**config.mk**
```make
export PLATFORM = ihp-sg13g2
export DESIGN_NAME = bottle_fill_seq
export DESIGN_NICKNAME = d
export VERILOG_FILES = /design/src/rtl/bottle_fill_seq.sv
export SDC_FILE = /design/constraint.sdc
export NUM_CORES = 1
export LEC_CHECK = 0
export ABC_AREA = 1
export BUFFER_PORTS_ARGS = -buffer_cell sg13g2_buf_1
export CAP_MARGIN = 20
export CORE_MARGIN = 20
export CORE_UTILIZATION = 58
export CTS_BUF_LIST = sg13g2_buf_16
export DETAILED_ROUTE_END_ITERATION = 8
export PLACE_DENSITY = 0.82
export SYNTH_ARGS = -nofsm -noshare
export SYNTH_HDL_FRONTEND = slang
export SYNTH_SLANG_ARGS = --single-unit
```
**constraint.sdc**
```tcl
create_clock -name CLK -period 1.8 [get_ports CLK]
set_input_delay 0.45 -clock CLK [delete_from_list [all_inputs] [get_ports CLK]]
set_output_delay 0.45 -clock CLK [all_outputs]
set_load 0.1 [all_outputs]
```
**src/rtl/bottle_fill_seq.sv**
```systemverilog
// ---------------------------------------------------------------------------
// bottle_fill_seq
// Counts pills into bottles in BCD, tallies filled bottles and sequences
// bottle swaps through a ready handshake. It sits between the pill
// sensor/debounce stage and the 7-segment display / console FSM.
//
// Parameters
//   P_DIG  BCD digits of the pill count/target   (default 2 -> 00..99)
//   B_DIG  BCD digits of the bottle count/target (default 3 -> 000..999)
//
// Ports
//   CLK          in   system clock, all logic on posedge
//   RST_n        in   asynchronous active-low reset
//   set_en       in   latch tgt_pills/tgt_bottles (IDLE only)
//   tgt_pills    in   BCD pills per bottle, digit 0 in the LSBs
//   tgt_bottles  in   BCD bottles per batch
//   start        in   begin batch (IDLE/FULL) or release a swap (SWAP)
//   conti        in   1 = SWAP leaves on bottle_ready alone
//   pause        in   freeze counting and state (abort still wins)
//   abort        in   back to IDLE, counters cleared
//   pill         in   one-cycle pulse per pill (already synchronised)
//   bottle_ready in   empty bottle in position
//   pill_cnt     out  BCD pills in the current bottle
//   bottle_cnt   out  BCD bottles completed
//   bottle_done  out  one-cycle pulse when a bottle reaches its target
//   all_full     out  batch complete (FULL state)
//   err          out  sticky: latched target zero or holding a non-BCD digit
//   state        out  IDLE=0 FILL=1 SWAP=2 FULL=3
//   spill_cnt    out  only with SPILL_CNT_EN: saturating count of pills that
//                     arrived in SWAP or FULL
//
// Build option: define SPILL_CNT_EN to add the spill_cnt output.
// ---------------------------------------------------------------------------
module bottle_fill_seq #(
  parameter int P_DIG = 2,
  parameter int B_DIG = 3
) (
  input  logic               CLK,
  input  logic               RST_n,
  input  logic               set_en,
  input  logic [4*P_DIG-1:0] tgt_pills,
  input  logic [4*B_DIG-1:0] tgt_bottles,
  input  logic               start,
  input  logic               conti,
  input  logic               pause,
  input  logic               abort,
  input  logic               pill,
  input  logic               bottle_ready,
  output logic [4*P_DIG-1:0] pill_cnt,
  output logic [4*B_DIG-1:0] bottle_cnt,
  output logic               bottle_done,
  output logic               all_full,
  output logic               err,
  output logic [1:0]         state
`ifdef SPILL_CNT_EN
  ,
  output logic [7:0]         spill_cnt
`endif
);

  localparam int PW = 4 * P_DIG;
  localparam int BW = 4 * B_DIG;

  localparam logic [1:0] S_IDLE = 2'd0;
  localparam logic [1:0] S_FILL = 2'd1;
  localparam logic [1:0] S_SWAP = 2'd2;
  localparam logic [1:0] S_FULL = 2'd3;

  // BCD increment of the pill count with per-digit 9->0 carry.
  function automatic logic [PW-1:0] pill_inc(input logic [PW-1:0] v);
    logic [PW-1:0] r;
    logic          carry;
    r     = v;
    carry = 1'b1;
    for (int i = 0; i < P_DIG; i++) begin
      if (carry) begin
        if (v[4*i +: 4] == 4'd9) begin
          r[4*i +: 4] = 4'd0;
          carry       = 1'b1;
        end else begin
          r[4*i +: 4] = v[4*i +: 4] + 4'd1;
          carry       = 1'b0;
        end
      end else begin
        r[4*i +: 4] = v[4*i +: 4];
      end
    end
    return r;
  endfunction

  // BCD increment of the bottle count with per-digit 9->0 carry.
  function automatic logic [BW-1:0] bottle_inc(input logic [BW-1:0] v);
    logic [BW-1:0] r;
    logic          carry;
    r     = v;
    carry = 1'b1;
    for (int i = 0; i < B_DIG; i++) begin
      if (carry) begin
        if (v[4*i +: 4] == 4'd9) begin
          r[4*i +: 4] = 4'd0;
          carry       = 1'b1;
        end else begin
          r[4*i +: 4] = v[4*i +: 4] + 4'd1;
          carry       = 1'b0;
        end
      end else begin
        r[4*i +: 4] = v[4*i +: 4];
      end
    end
    return r;
  endfunction

  // A pill target is usable when it is non-zero and every digit is 0..9.
  function automatic logic pill_ok(input logic [PW-1:0] v);
    logic ok;
    ok = (v != '0);
    for (int i = 0; i < P_DIG; i++) begin
      if (v[4*i +: 4] > 4'd9) begin
        ok = 1'b0;
      end else begin
        ok = ok;
      end
    end
    return ok;
  endfunction

  // A bottle target is usable when it is non-zero and every digit is 0..9.
  function automatic logic bottle_ok(input logic [BW-1:0] v);
    logic ok;
    ok = (v != '0);
    for (int i = 0; i < B_DIG; i++) begin
      if (v[4*i +: 4] > 4'd9) begin
        ok = 1'b0;
      end else begin
        ok = ok;
      end
    end
    return ok;
  endfunction

  logic [1:0]    state_r, state_n;
  logic [PW-1:0] pill_cnt_r, pill_cnt_n;
  logic [BW-1:0] bottle_cnt_r, bottle_cnt_n;
  logic          bottle_done_r, bottle_done_n;
  logic          all_full_r, all_full_n;
  logic          err_r, err_n;
  logic [PW-1:0] tgt_pills_r, tgt_pills_n;
  logic [BW-1:0] tgt_bottles_r, tgt_bottles_n;

  logic [PW-1:0] eff_pills_s;
  logic [BW-1:0] eff_bottles_s;
  logic [PW-1:0] pill_inc_s;
  logic [BW-1:0] bottle_inc_s;

  // Targets a same-cycle start must see: the value being latched wins.
  always_comb begin
    if (set_en) begin
      eff_pills_s   = tgt_pills;
      eff_bottles_s = tgt_bottles;
    end else begin
      eff_pills_s   = tgt_pills_r;
      eff_bottles_s = tgt_bottles_r;
    end
  end

  assign pill_inc_s   = pill_inc(pill_cnt_r);
  assign bottle_inc_s = bottle_inc(bottle_cnt_r);

  // Next-state and next-counter decode: abort > pause > set_en/start > pill.
  always_comb begin
    state_n       = state_r;
    pill_cnt_n    = pill_cnt_r;
    bottle_cnt_n  = bottle_cnt_r;
    bottle_done_n = 1'b0;
    all_full_n    = all_full_r;
    err_n         = err_r;
    tgt_pills_n   = tgt_pills_r;
    tgt_bottles_n = tgt_bottles_r;

    if (abort) begin
      state_n      = S_IDLE;
      pill_cnt_n   = '0;
      bottle_cnt_n = '0;
      all_full_n   = 1'b0;
    end else if (pause) begin
      state_n = state_r;
    end else begin
      case (state_r)
        S_IDLE: begin
          if (set_en) begin
            tgt_pills_n   = tgt_pills;
            tgt_bottles_n = tgt_bottles;
            err_n         = 1'b0;
          end else begin
            tgt_pills_n   = tgt_pills_r;
          end
          if (start) begin
            if (pill_ok(eff_pills_s) && bottle_ok(eff_bottles_s)) begin
              state_n      = S_FILL;
              pill_cnt_n   = '0;
              bottle_cnt_n = '0;
            end else begin
              err_n = 1'b1;
            end
          end else begin
            state_n = S_IDLE;
          end
        end
        S_FILL: begin
          if (pill) begin
            pill_cnt_n = pill_inc_s;
            if (pill_inc_s == tgt_pills_r) begin
              bottle_done_n = 1'b1;
              bottle_cnt_n  = bottle_inc_s;
              if (bottle_inc_s == tgt_bottles_r) begin
                state_n    = S_FULL;
                all_full_n = 1'b1;
              end else begin
                state_n = S_SWAP;
              end
            end else begin
              state_n = S_FILL;
            end
          end else begin
            state_n = S_FILL;
          end
        end
        S_SWAP: begin
          // Pills here never reach pill_cnt, including the exit cycle.
          if (bottle_ready && (conti || start)) begin
            state_n    = S_FILL;
            pill_cnt_n = '0;
          end else begin
            state_n = S_SWAP;
          end
        end
        S_FULL: begin
          if (start) begin
            state_n      = S_FILL;
            pill_cnt_n   = '0;
            bottle_cnt_n = '0;
            all_full_n   = 1'b0;
          end else begin
            state_n = S_FULL;
          end
        end
        default: begin
          state_n      = S_IDLE;
          pill_cnt_n   = '0;
          bottle_cnt_n = '0;
          all_full_n   = 1'b0;
        end
      endcase
    end
  end

  // Main state, counter and target registers.
  always_ff @(posedge CLK or negedge RST_n) begin
    if (!RST_n) begin
      state_r       <= S_IDLE;
      pill_cnt_r    <= '0;
      bottle_cnt_r  <= '0;
      bottle_done_r <= 1'b0;
      all_full_r    <= 1'b0;
      err_r         <= 1'b0;
      tgt_pills_r   <= '0;
      tgt_bottles_r <= '0;
    end else begin
      state_r       <= state_n;
      pill_cnt_r    <= pill_cnt_n;
      bottle_cnt_r  <= bottle_cnt_n;
      bottle_done_r <= bottle_done_n;
      all_full_r    <= all_full_n;
      err_r         <= err_n;
      tgt_pills_r   <= tgt_pills_n;
      tgt_bottles_r <= tgt_bottles_n;
    end
  end

  assign state       = state_r;
  assign pill_cnt    = pill_cnt_r;
  assign bottle_cnt  = bottle_cnt_r;
  assign bottle_done = bottle_done_r;
  assign all_full    = all_full_r;
  assign err         = err_r;

`ifdef SPILL_CNT_EN
  logic [7:0] spill_cnt_r;
  logic       spill_hit_s;

  assign spill_hit_s = pill && !abort && !pause &&
                       ((state_r == S_SWAP) || (state_r == S_FULL));

  // Saturating count of pills that fell outside a bottle.
  always_ff @(posedge CLK or negedge RST_n) begin
    if (!RST_n) begin
      spill_cnt_r <= 8'd0;
    end else if (abort) begin
      spill_cnt_r <= 8'd0;
    end else if (spill_hit_s && (spill_cnt_r != 8'd255)) begin
      spill_cnt_r <= spill_cnt_r + 8'd1;
    end else begin
      spill_cnt_r <= spill_cnt_r;
    end
  end

  assign spill_cnt = spill_cnt_r;
`endif

endmodule

```
After elaboration in Yosys (flattened, before gate mapping). Index checks and enable logic that the tools add are counted.

Input bits: 29. Logic and storage cells: 120. Register bits: 45. Output and inout bits: 25.

Add/subtract/negate cells: 5. Mux-type cells: 68. $lt $le $gt $ge: 5. Eq/ne operators: 19. Reductions and logical operators: 13. Bitwise logic cells: 2.

Operators with widths (number): two-way mux 12 bit (8); two-way mux 8 bit (8); case mux 12 bit (3 select lines) (1); two-way mux 1 bit (32); two-way mux 4 bit (8); case mux 8 bit (4 select lines) (1); inequality test 3 bit (second input constant) (7); adder 4 x 1 -> 4 bit (second input constant) (5); == test 4 bit (second input constant) (5); > comparator 4 bit (second input constant) (5); two-way mux 2 bit (8); == test 12 bit (1); AND reduction 6 bit (2); nonzero test 12 bit (1); == test 8 bit (1); case mux 2 bit (4 select lines) (1); nonzero test 8 bit (1); AND reduction 7 bit (1); == test 2 bit (second input constant) (2); inequality test 4 bit (second input constant) (1); nonzero test 4 bit (1); AND reduction 3 bit (1); nonzero test 3 bit (1); == test 2 x 1 -> 1 bit (second input constant) (1); 7 further kinds (9).

Longest topological paths before layout. Gate-level depths: netlist (run 1).

Depth in word-level cells: 15. Mapped depth: 17. Depth with buffers taken out: 16.

Worst setup path after synthesis (run 1). No wires, ideal clock.

Kind: reg-to-reg. From: register bottle_cnt_r[0], in the netlist bottle_cnt[0]. To: register all_full_r, in the netlist all_full. Path slack: -47 ps. Stages on the path, launching flop included: 15. Clock period less this slack: 1847 ps. Arrival time: 1725 ps. Path buffers: 2. Cell sequence: dfrbpq_1 buf_16 nand2_2 inv_4 nand3_1 buf_4 nor3_2 nand3_1 nand2_2 nand2_2 nand2_2 nand3_1 nor2_1 nand3_1 a21oi_2.

Word-level cells in the longest chain between the ends: 7. Elaborated cells between the ends (all ways): 10.

Ends and longest elaborated chain: from (decl) (line 143) `logic [BW-1:0] bottle_cnt_r, bottle_cnt_n;`; from (signal assigned) (line 271) `bottle_cnt_r <= bottle_cnt_n;`; == test 4 bit (line 99) `if (v[4*i +: 4] == 4'd9) begin`; two-way mux 1 bit (line 99); two-way mux 1 bit (line 98) `if (carry) begin`; two-way mux 4 bit (line 98); == test 12 bit (*) (line 215) `if (bottle_inc_s == tgt_bottles_r) begin`; inequality test 3 bit (no line) (*); AND reduction 6 bit (no line) (*); to (signal assigned) (line 273) `all_full_r <= all_full_n;`; to (decl) (line 145) `logic all_full_r, all_full_n;`.

Mark *: on every way between the ends. The rest lies on a longest branch, timed or not. A chain may end at the register's enable or synchronous reset.

Final worst setup path (run 1).
From: input set_en. To: register state_r[1], in the netlist state[1].

Word-level cells in the longest chain between the ends: 12. Elaborated cells between the ends (all ways): 25.

Ends and longest elaborated chain: from (decl) (line 40) `input logic set_en,`; two-way mux 12 bit (line 157) `if (set_en) begin`; > comparator 4 bit or nonzero test 12 bit (tied branches) (line 132, 130); two-way mux 1 bit (3 in a row) (line 132) `if (v[4*i +: 4] > 4'd9) begin`; two-way mux 1 bit (line 197) `if (start) begin`; two-way mux 1 bit (line 188) `case (state_r)`; two-way mux 1 bit (line 185) `end else if (pause) begin`; two-way mux 1 bit (line 180) `if (abort) begin`; logical AND 1 bit (*) (line 198) `if (pill_ok(eff_pills_s) && bottle_ok(eff_bottles_s)) begin`; inequality test 4 bit (no line) (*); AND reduction 2 bit (no line) (*); to (signal assigned) (line 269) `state_r <= state_n;`; to (decl) (line 141) `logic [1:0] state_r, state_n;`.

Mark *: on every way between the ends. The rest lies on a longest branch, timed or not. The select of a mux whose other input is x is not followed.

==> impl_metrics.tcl, run 1 <==
set metrics [dict create \
    dpl.hpwl_um 9461 \
    start_util 0.6167 \
    grt-ovfl-total 0 \
    holdCritPathClass "reg2reg" \
    final_util 0.7327 \
    cts_tree "done" \
    synthFlopType "dfrbpq_1" \
    seq_area_frac_synth 0.3789 \
    antenna_cells 0 \
    fin_crit_ps 1732 \
    p_sw_uw 1216 \
    worstSetupStartpoint "set_en" \
    via_per_inst 5.678 \
    switching_share 0.2975 \
    final.setup_skew_ps 2.097 \
    setup_viol 0 \
    fmax_mhz 577.5 \
    nets 603 \
    clkPwrFrac 0.248 \
    grt_pass1_vias 3045 \
    nFillCells 458 \
    clk_pin_slew_worst_paths_ps 20 \
    htree_levels 3 \
    r2r-start "bottle_cnt[2]" \
    final_cells 575 \
    p_per_area_mw_per_mm2 591.1 \
    clkLatencyLatePin_ps 160 \
    die_area_mm2 0.01964 \
    metal2_usage 0.1891 \
    wl_um 11230 \
    cts_root_buf "buf_16" \
    tap_cells 0 \
    dp_cells 560 \
    min_period_over_period 0.9621 \
    synth_nets 495 \
    drt_iter0_drc 213 \
    cp-end-kind "flip-flop" \
    use_metal3 0.1290 \
    drc 0 \
    row_count 25 \
    metal4_usage 0.001432 \
    combPwrFrac 0.293 \
    cp-start-kind "primary input" \
    grt-busiest-layer "Metal2" \
    ios 54 \
    design.core.area_mm2 0.009435 \
    max_slew.worst_pin.slew_ps 430.1 \
    die-width_um 140.2 \
    syn_area_mm2 0.005819 \
    hp-start "err" \
    p_leak_uw 0.1973 \
    antenna_found_initial 0 \
    ant_nets 0 \
    maxSlewViolCount 0 \
    arrival_ps 1760 \
    worstPathMaxFanout 5 \
    yosysWarnings 1 \
    wl_metal3_um 5204 \
    slew_headroom 0.8285 \
    dr.pass1.iters 4 \
    syn_avg_cell_area_um2 12.49 \
    die_h_um 140.2 \
    p_seq_frac 0.459 \
    cts_made_buffers 9 \
    drv_fanout 0 \
    crit_type "in2reg" \
    clk_path_buf_depth 2 \
    dr_wl_metal4_um 548 \
    drive_above_1_share 0.09217 \
    holdWs_ps 294.8 \
    synthDistinctLibCells 29 \
    cts_sinks 45 \
    area_growth_pct 18.80 \
    syn_inst 466 \
    port_buffers 53 \
    vias 3265 \
    ys_ff_latch 45 \
    outcome "completed" \
    grt.total_usage 0.07805 \
    ctsHoldBuffers 0 \
    metal2Wirelength_um 5471 \
    cap_violations 0 \
    p_int_uw 2870 \
    gp_congestion 0.5122 \
    vdd_drop_max_uv 12320 \
    grt_max_degree 9 \
    required_ps 1830 \
    wl_per_cell_um 19.54 \
    hold_violations 0 \
    grt_pass1_wl_um 17580 \
]
sequential cells by signal, summed over array words and instances (netlist names):
name / count
bottle_cnt: 12
tgt_bottles_r: 12
pill_cnt: 8
tgt_pills_r: 8
state: 2
all_full: 1
bottle_done: 1
err: 1
area by class of cell:
type | instances | area, um2 | area share
Multi-Input combinational cell | 356 | 3126 | 0.4522
Sequential cell | 45 | 2206 | 0.3192
Timing Repair Buffer | 116 | 894.5 | 0.1294
Clock buffer | 9 | 408.2 | 0.05906
Inverter | 46 | 261.3 | 0.03780
Clock inverter | 3 | 16.33 | 0.002362
critical path, stage by stage:
cell	delay, ps
buf_1	70
inv_2	50
buf_2	90
o21ai_1	150
nand2_1	110
buf_1	80
buf_1	70
nor3_2	100
a21oi_2	50
nand3_1	60
nand2_2	60
buf_1	90
nor2_1	100
nor2b_2	70
inv_1	50
nor2_1	40
a21oi_1	70
per-layer routing:
metal,share of wire,up-vias
Metal5,0.00071,-
Metal4,0.049,2
Metal3,0.46,101
Metal2,0.49,1400
Metal1,-,1762
power groups by stage:
stage	Sequential, uW	Combinational (uW)	Clock, uW
5_1_grt	1900	1320	1060
6_report	1880	1200	1010
2_1_floorplan	1990	785	0
3_3_place_gp	1870	1140	0
4_1_cts	1880	1170	1030
3_5_place_dp	1890	1160	0
timing repair:
| item | 4_1_cts | 5_1_grt |
|---|---|---|
| gates resized for setup | 0 | 9 |
| endpoints found under the setup margin | 0 | 22 |
| setup buffers | 0 | 3 |
logic make-up after synthesis:
group / after synthesis / share of synthesized area
AO/OA/AOI/OAI: 73 / 0.1169
XOR/XNOR: 11 / 0.02744
buffers and inverters: 65 / 0.09105
flip-flops: 45 / 0.3789
AND/OR/NAND/NOR: 272 / 0.3857
cells in the mapped netlist, drive strengths merged, types with 4 or more instances:
master	n	share of area
nand3b	5	0.011
a21oi	18	0.030
dfrbpq	45	0.38
nand4	7	0.013
and2	4	0.0062
nor3	11	0.021
nor2	36	0.047
nand2b	9	0.014
inv	46	0.045
nand3	43	0.067
buf	19	0.046
o21ai	53	0.083
xnor2	8	0.020
nor2b	9	0.014
nand2	146	0.19
cell usage in the layout, fill, tap and decap left out, types with 7 or more instances in the layout:
| master | Yosys | routed |
|---|---|---|
| nor2_1 | 33 | 33 |
| buf_1 | 6 | 104 |
| nand4_1 | 7 | 7 |
| xnor2_1 | 8 | 8 |
| buf_2 | 4 | 8 |
| dfrbpq_1 | 45 | 44 |
| nor3_1 | 8 | 7 |
| a21oi_1 | 16 | 15 |
| nand2b_1 | 9 | 9 |
| nand2_2 | 11 | 14 |
| nand2_1 | 135 | 132 |
| nand3_1 | 43 | 43 |
| nor2b_1 | 9 | 7 |
| o21ai_1 | 53 | 53 |
| inv_1 | 42 | 45 |
| buf_16 | 1 | 9 |
final timing paths:
check	slack [ps]	end	depth (start not counted)
setup reg to reg	200	all_full	12
hold reg to reg	290	err	2
hold / removal	290	err	2
min in group asynchronous	600	state[1]	1
max in group asynchronous	840	tgt_bottles_r[2]	3
setup / recovery	70	state[1]	17
metrics by stage:
step | setup WS (ps) | cell area (um2) | total power (uW) | TNS [ps]
after floorplan | 54.53 | 5821 | 2778 | 0
after global placement | -75.13 | 6423 | 3015 | -1363
after detailed placement | -106.7 | 6423 | 3048 | -1853
after CTS | 41.33 | 6848 | 4077 | 0
after global routing | -43.52 | 6913 | 4280 | -363.2
final | 68.27 | 6913 | 4086 | 0
No activity file was read; power rests on OpenSTA's default activity.
==> run 2: changes to the inputs <==
--- a/config.mk
+++ b/config.mk
@@ -5,12 +5,13 @@
 export SDC_FILE = /design/constraint.sdc
 export NUM_CORES = 1
 export LEC_CHECK = 0
-export ABC_AREA = 1
+export ABC_AREA = 0
 export BUFFER_PORTS_ARGS = -buffer_cell sg13g2_buf_1
 export CAP_MARGIN = 20
 export CORE_MARGIN = 20
-export CORE_UTILIZATION = 58
+export CORE_UTILIZATION = 59
 export CTS_BUF_LIST = sg13g2_buf_16
+export CTS_CLUSTER_DIAMETER = 30
 export DETAILED_ROUTE_END_ITERATION = 8
 export PLACE_DENSITY = 0.82
 export SYNTH_ARGS = -nofsm -noshare
==> run 2 against run 1 <==
Flip-flop and latch count unchanged. Cell count down 1.7%. Synthesized area up 13%. Worst setup slack worse by 30 ps. Critical endpoint is now bottle_cnt[4]. Largest power group unchanged.
==> impl_metrics.tcl, run 2 <==
set metrics [dict create \
    critical-path-slowest-cell "nand4_1" \
    clk_pin_slew_worst_paths_ps 20 \
    nets 589 \
    vdd_drop_max_uv 6255 \
    antenna_found_initial 0 \
    fin_crit_ps 1762 \
    min_period_over_period 0.9786 \
    multi_input_area_mm2 0.003649 \
    cpPeakStageDelay_ps 210 \
    synthDistinctLibCells 34 \
    htree_levels 3 \
    seq_area_frac_synth 0.3344 \
    design.core.area_mm2 0.01073 \
    hold_violations 0 \
    final_cells 565 \
    grt_pass1_vias 3445 \
    die_h_um 145.7 \
    placed_area_mm2 0.006895 \
    p_per_area_mw_per_mm2 553.8 \
    slew_headroom 0.8286 \
    yosysWarnings 1 \
    cts_sinks 45 \
    clkLatencyLatePin_ps 160 \
    final.setup_skew_ps 3.801 \
    path_buf_inv 3 \
    dp_cells 538 \
    dpl.hpwl_um 10340 \
    area_growth_pct 13.29 \
    holdWs_ps 292.5 \
    ys_top_cells_by_area "dfrbpq_1 33%, mux2_1 8.5%, o21ai_1 6.2%" \
    setup_viol 0 \
    synth_top_cell_area_share 0.3344 \
    nFillCells 521 \
    cap_violations 0 \
    r2r_setup_slack_ps 40 \
    worstPathMaxFanout 8 \
    port_buffers 53 \
    required_ps 1840 \
    antenna_cells 0 \
    die-width_um 145.7 \
    ys_ff_latch 45 \
    dr.pass1.iters 4 \
    final_common_cell "buf_1" \
    grt.total_usage 0.08408 \
    r2r-start "pill_cnt[3]" \
    synthFlopType "dfrbpq_1" \
    hp-start "all_full" \
    cp-start-kind "flip-flop" \
    reg2reg_depth 11 \
    crit_chain "buf_1 > buf_1 > o21ai_1 > a22oi_1 > a22oi_1 > nand4_1 > or2_2 > o21ai_1 > buf_2 > nand3_1 > mux2_1" \
    arrival_ps 1810 \
    timing.rr.end "bottle_cnt[4]" \
    wl_per_cell_um 23.39 \
    synth.largest_area_cell "dfrbpq_1" \
    outcome "completed" \
    cts_made_buffers 9 \
    row_count 27 \
    final_util 0.6961 \
    grt_pass1_wl_um 21220 \
    die_area_mm2 0.02123 \
    cts_tree "done" \
    max_slew.worst_pin.slew_ps 429.7 \
    clk_path_buf_depth 2 \
    holdCritPathClass "reg2reg" \
    drv_fanout 0 \
    start_util 0.6144 \
    fmax_mhz 567.7 \
    crit_family "simple AND/OR/NAND/NOR gates" \
    syn_area_mm2 0.006592 \
    hold_depth 2 \
    tap_cells 0 \
    vias 3649 \
    syn_avg_cell_area_um2 14.36 \
    synth_nets 488 \
    cts_root_buf "buf_16" \
    drc 0 \
    drt_iter0_drc 264 \
    cp-end-kind "flip-flop" \
    ant_nets 0 \
    ios 54 \
    ctsHoldBuffers 0 \
    gp_congestion 0.5073 \
    p_leak_uw 0.2471 \
    drive_above_1_share 0.07257 \
    final_cell_area_mm2 0.007468 \
    crit_type "reg2reg" \
    maxSlewViolCount 0 \
    register_area_mm2 0.002217 \
    via_per_inst 6.458 \
    syn_inst 459 \
    min_to "all_full" \
    grt_max_degree 9 \
    synthTopCellsByCount "45 x dfrbpq_1, 45 x o21ai_1, 33 x nand2_1, 31 x mux2_1" \
    wl_um 13220 \
    layout_common_cells "123 x buf_1, 45 x o21ai_1, 38 x dfrbpq_1" \
    rsz0062_at_grt "yes" \
    grt-ovfl-total 0 \
]
run 2: cell types whose count changed in the layout (fill, tap and decap cells not counted), sizes merged, moves of 16 or more:
| cell | previous run | this run |
|---|---|---|
| nor4 | 2 | 24 |
| inv | 49 | 33 |
| nand3 | 43 | 23 |
| mux2 | 0 | 31 |
| buf | 125 | 143 |
| nand2 | 146 | 33 |
| nand4 | 7 | 25 |
run 2: repair_timing:
| item | in CTS | in global routing |
|---|---|---|
| gates resized for setup | 0 | 7 |
| endpoints found under the setup margin | 0 | 19 |
| setup buffers | 0 | 11 |
run 2: cell type report:
| class | count | area share |
|---|---|---|
| multi-input cells | 344 | 0.4886 |
| flip-flops and latches | 45 | 0.2969 |
| repair buffers | 134 | 0.1358 |
| clock buffers | 9 | 0.05466 |
| inverters | 26 | 0.01895 |
| clock inverters | 7 | 0.005102 |
run 2: how the worst max path moves through the flow:
stage	start	endpoint	slack, ps	depth (start not counted)
6_report	pill_cnt[3]	bottle_cnt[4]	40	11
3_5_place_dp	tgt_bottles[10]	pill_cnt[5]	-140	9
2_1_floorplan	state[1]	pill_cnt[1]	5	11
3_3_place_gp	tgt_bottles[10]	bottle_cnt[5]	-50	9
4_1_cts	tgt_bottles[10]	bottle_cnt[9]	10	9
5_1_grt	pill_cnt[3]	bottle_cnt[9]	-50	9
run 2: per-stage QoR:
| step | setup WS (ps) | TNS [ps] | total power (uW) |
|---|---|---|---|
| floorplan | 5.241 | 0 | 2812 |
| global placement | -47.03 | -663.1 | 2988 |
| detailed placement | -138.8 | -2079 | 3036 |
| CTS | 14.37 | 0 | 4107 |
| global route | -52.00 | -325.3 | 4325 |
| finish | 38.45 | 0 | 4136 |
run 2: cell families after synthesis:
family / count (synthesis) / share of synthesized area
and+or+nand+nor: 218 / 0.3133
AOI/OAI and AO/OA: 84 / 0.1255
buffers and inverters: 70 / 0.1173
DFF: 45 / 0.3344
muxes: 31 / 0.08533
xor gates and xnor gates: 11 / 0.02422
run 2: worst register-to-register path: cells and delay by family (launching register included):
kind	cells	stage delay (ps)
and+or+nand+nor	3	510
DFF	1	200
buffers and inverters	3	360
AOI/OAI and AO/OA	4	470
muxes	1	120
run 2: where the power goes:
group	switching (uW)	internal, uW
registers	215	1710
logic	651	499
clock network	321	738
run 2: layer usage:
metal	wire length, um	global-route usage	vias up
Metal3	5696	0.1266	144
Metal2	6780	0.2214	1645
Metal1	-	-	1860
Metal5	0	0	-
Metal4	739	0	0
==> run 3: changes to the inputs <==
--- a/config.mk
+++ b/config.mk
@@ -9,11 +9,10 @@
 export BUFFER_PORTS_ARGS = -buffer_cell sg13g2_buf_1
 export CAP_MARGIN = 20
 export CORE_MARGIN = 20
-export CORE_UTILIZATION = 59
+export CORE_UTILIZATION = 45
 export CTS_BUF_LIST = sg13g2_buf_16
 export CTS_CLUSTER_DIAMETER = 30
 export DETAILED_ROUTE_END_ITERATION = 8
-export PLACE_DENSITY = 0.82
 export SYNTH_ARGS = -nofsm -noshare
 export SYNTH_HDL_FRONTEND = slang
 export SYNTH_SLANG_ARGS = --single-unit
==> run 3 against run 2 <==
Design area fell by 0.44%. Sequential power barely moved. Global-route usage fell by 1.1 points. Highest routed layer unchanged. Worst setup slack improved by 63 ps. Clock power barely moved. Flip-flop and latch count did not move. Largest cell class unchanged.
==> impl_metrics.tcl, run 3 (same netlist as run 2, synthesis figures left out) <==
set metrics [dict create \
    outcome "completed" \
    setup_viol 0 \
    p_leak_uw 0.4471 \
    cap_violations 0 \
    hold_violations 0 \
    critical-path-slowest-cell "a221oi_1" \
    gp_congestion 0.5129 \
    drt_iter0_drc 226 \
    antenna_found_initial 0 \
    cts_made_buffers 9 \
    nets 585 \
    vias 3623 \
    clk_path_buf_depth 2 \
    layout_common_cells "118 x buf_1, 45 x o21ai_1, 38 x dfrbpq_1" \
    grt_max_degree 9 \
    setup_ws_ps 101.8 \
    final_common_cell "buf_1" \
    final_util 0.5267 \
    vdd_drop_max_uv 7979 \
    rsz0062_at_grt "no" \
    arrival_ps 1740 \
    drv_fanout 0 \
    metal2_usage 0.1879 \
    maxSlewViolCount 0 \
    worstSetupStartpoint "tgt_bottles[10]" \
    start_util 0.4669 \
    tns_ps 0 \
    port_buffers 53 \
    cpPeakStageDelay_ps 250 \
    crit_family "compound AO/OA/AOI/OAI gates" \
    row_count 31 \
    die_area_mm2 0.02593 \
    via_per_inst 6.458 \
    metal4_usage 0.001403 \
    worstPathMaxFanout 7 \
    cts_tree "done" \
    tap_cells 0 \
    htree_levels 3 \
    wl_um 13820 \
    p_per_area_mw_per_mm2 555.7 \
    ctsHoldBuffers 0 \
    grt-ovfl-total 0 \
    clkLatencyLatePin_ps 160 \
    die_h_um 161.0 \
    cts_root_buf "buf_16" \
    wl_per_cell_um 24.64 \
    nFillCells 859 \
    die-width_um 161.0 \
    fin_crit_ps 1698 \
    grt_pass1_vias 3549 \
    place_ws_ps -118.5 \
    slew_headroom 0.8283 \
    ios 54 \
    grt-busiest-layer "Metal2" \
    hp-start "all_full" \
    grt_pass1_wl_um 22030 \
    max_slew.worst_pin.slew_ps 430.4 \
    design.core.area_mm2 0.01412 \
    ant_nets 0 \
    dpl.hpwl_um 11070 \
    dr.pass1.iters 4 \
    crit_chain "buf_1 > o21ai_1 > nand4_1 > a221oi_1 > a21oi_2 > or2_1 > buf_4 > nor4_1 > mux2_1" \
    drive_above_1_share 0.07487 \
    fmax_mhz 588.9 \
    antenna_cells 0 \
    clk_pin_slew_worst_paths_ps 20 \
    cp-end-kind "flip-flop" \
    path_buf_inv 2 \
    min_period_over_period 0.9434 \
    drc 0 \
    required_ps 1840 \
    area_growth_pct 12.80 \
    cp-start-kind "primary input" \
    crit_type "in2reg" \
    holdWs_ps 313.4 \
    holdCritPathClass "reg2reg" \
    grt.total_usage 0.07287 \
    cts_sinks 45 \
    use_metal3 0.1115 \
    r2r-start "pill_cnt[0]" \
    final.setup_skew_ps 1.867 \
]
-- run 3: cell types whose count changed in the layout (fill, tap and decap cells not counted), sizes merged --
| cell | before | now |
|---|---|---|
| buf | 143 | 139 |
-- run 3: worst paths after layout --
kind                               endpoint  cells after the start  slack (ps)
setup / recovery             bottle_cnt[10]                      9         100
max in group asynchronous       pill_cnt[6]                      3         800
hold reg to reg                    all_full                      2         310
setup reg to reg              bottle_cnt[2]                      9         120
hold / removal                     all_full                      2         310
min in group asynchronous  tgt_bottles_r[6]                      1         620
-- run 3: metal layers --
layer	wire (um)	up-vias
Metal1	-	1860
Metal2	7343	1655
Metal3	5892	108
Metal4	585	0
Metal5	0	-
-- run 3: where the power goes --
part           switching [uW]  total (uW)  internal, uW
Clock                     336        1070           738
Sequential                211        1920          1710
Combinational             641        1140           494
Total                    1190        4130          2940
-- run 3: area by class of cell --
| type | instances | area (um2) | share of cell area |
|---|---|---|---|
| Sequential cell | 45 | 2217 | 0.2982 |
| Clock buffer | 9 | 408.2 | 0.05490 |
| Inverter | 26 | 141.5 | 0.01903 |
| Multi-Input combinational cell | 344 | 3640 | 0.4895 |
| Timing Repair Buffer | 130 | 990.7 | 0.1332 |
| Clock inverter | 7 | 38.10 | 0.005124 |
-- run 3: tightest hold or removal path, stage by stage (launching register included) --
cell	delay [ps]
dfrbpq_1	190
nand3_1	50
nand2_1	40
-- run 3: what timing repair did --
action | 4_1_cts | 5_1_grt
gates resized for setup | 0 | 7
setup endpoints to repair | 0 | 13
setup buffers | 0 | 2
-- run 3: per-stage QoR --
stage                     power [uW]  instances  area (um2)
final                           4132        561        7435
after global routing            4343        561        7435
after CTS                       4143        559        7386
after detailed placement        3052        543        6940
after global placement          3012        543        6940
after floorplan                 2812        459        6604
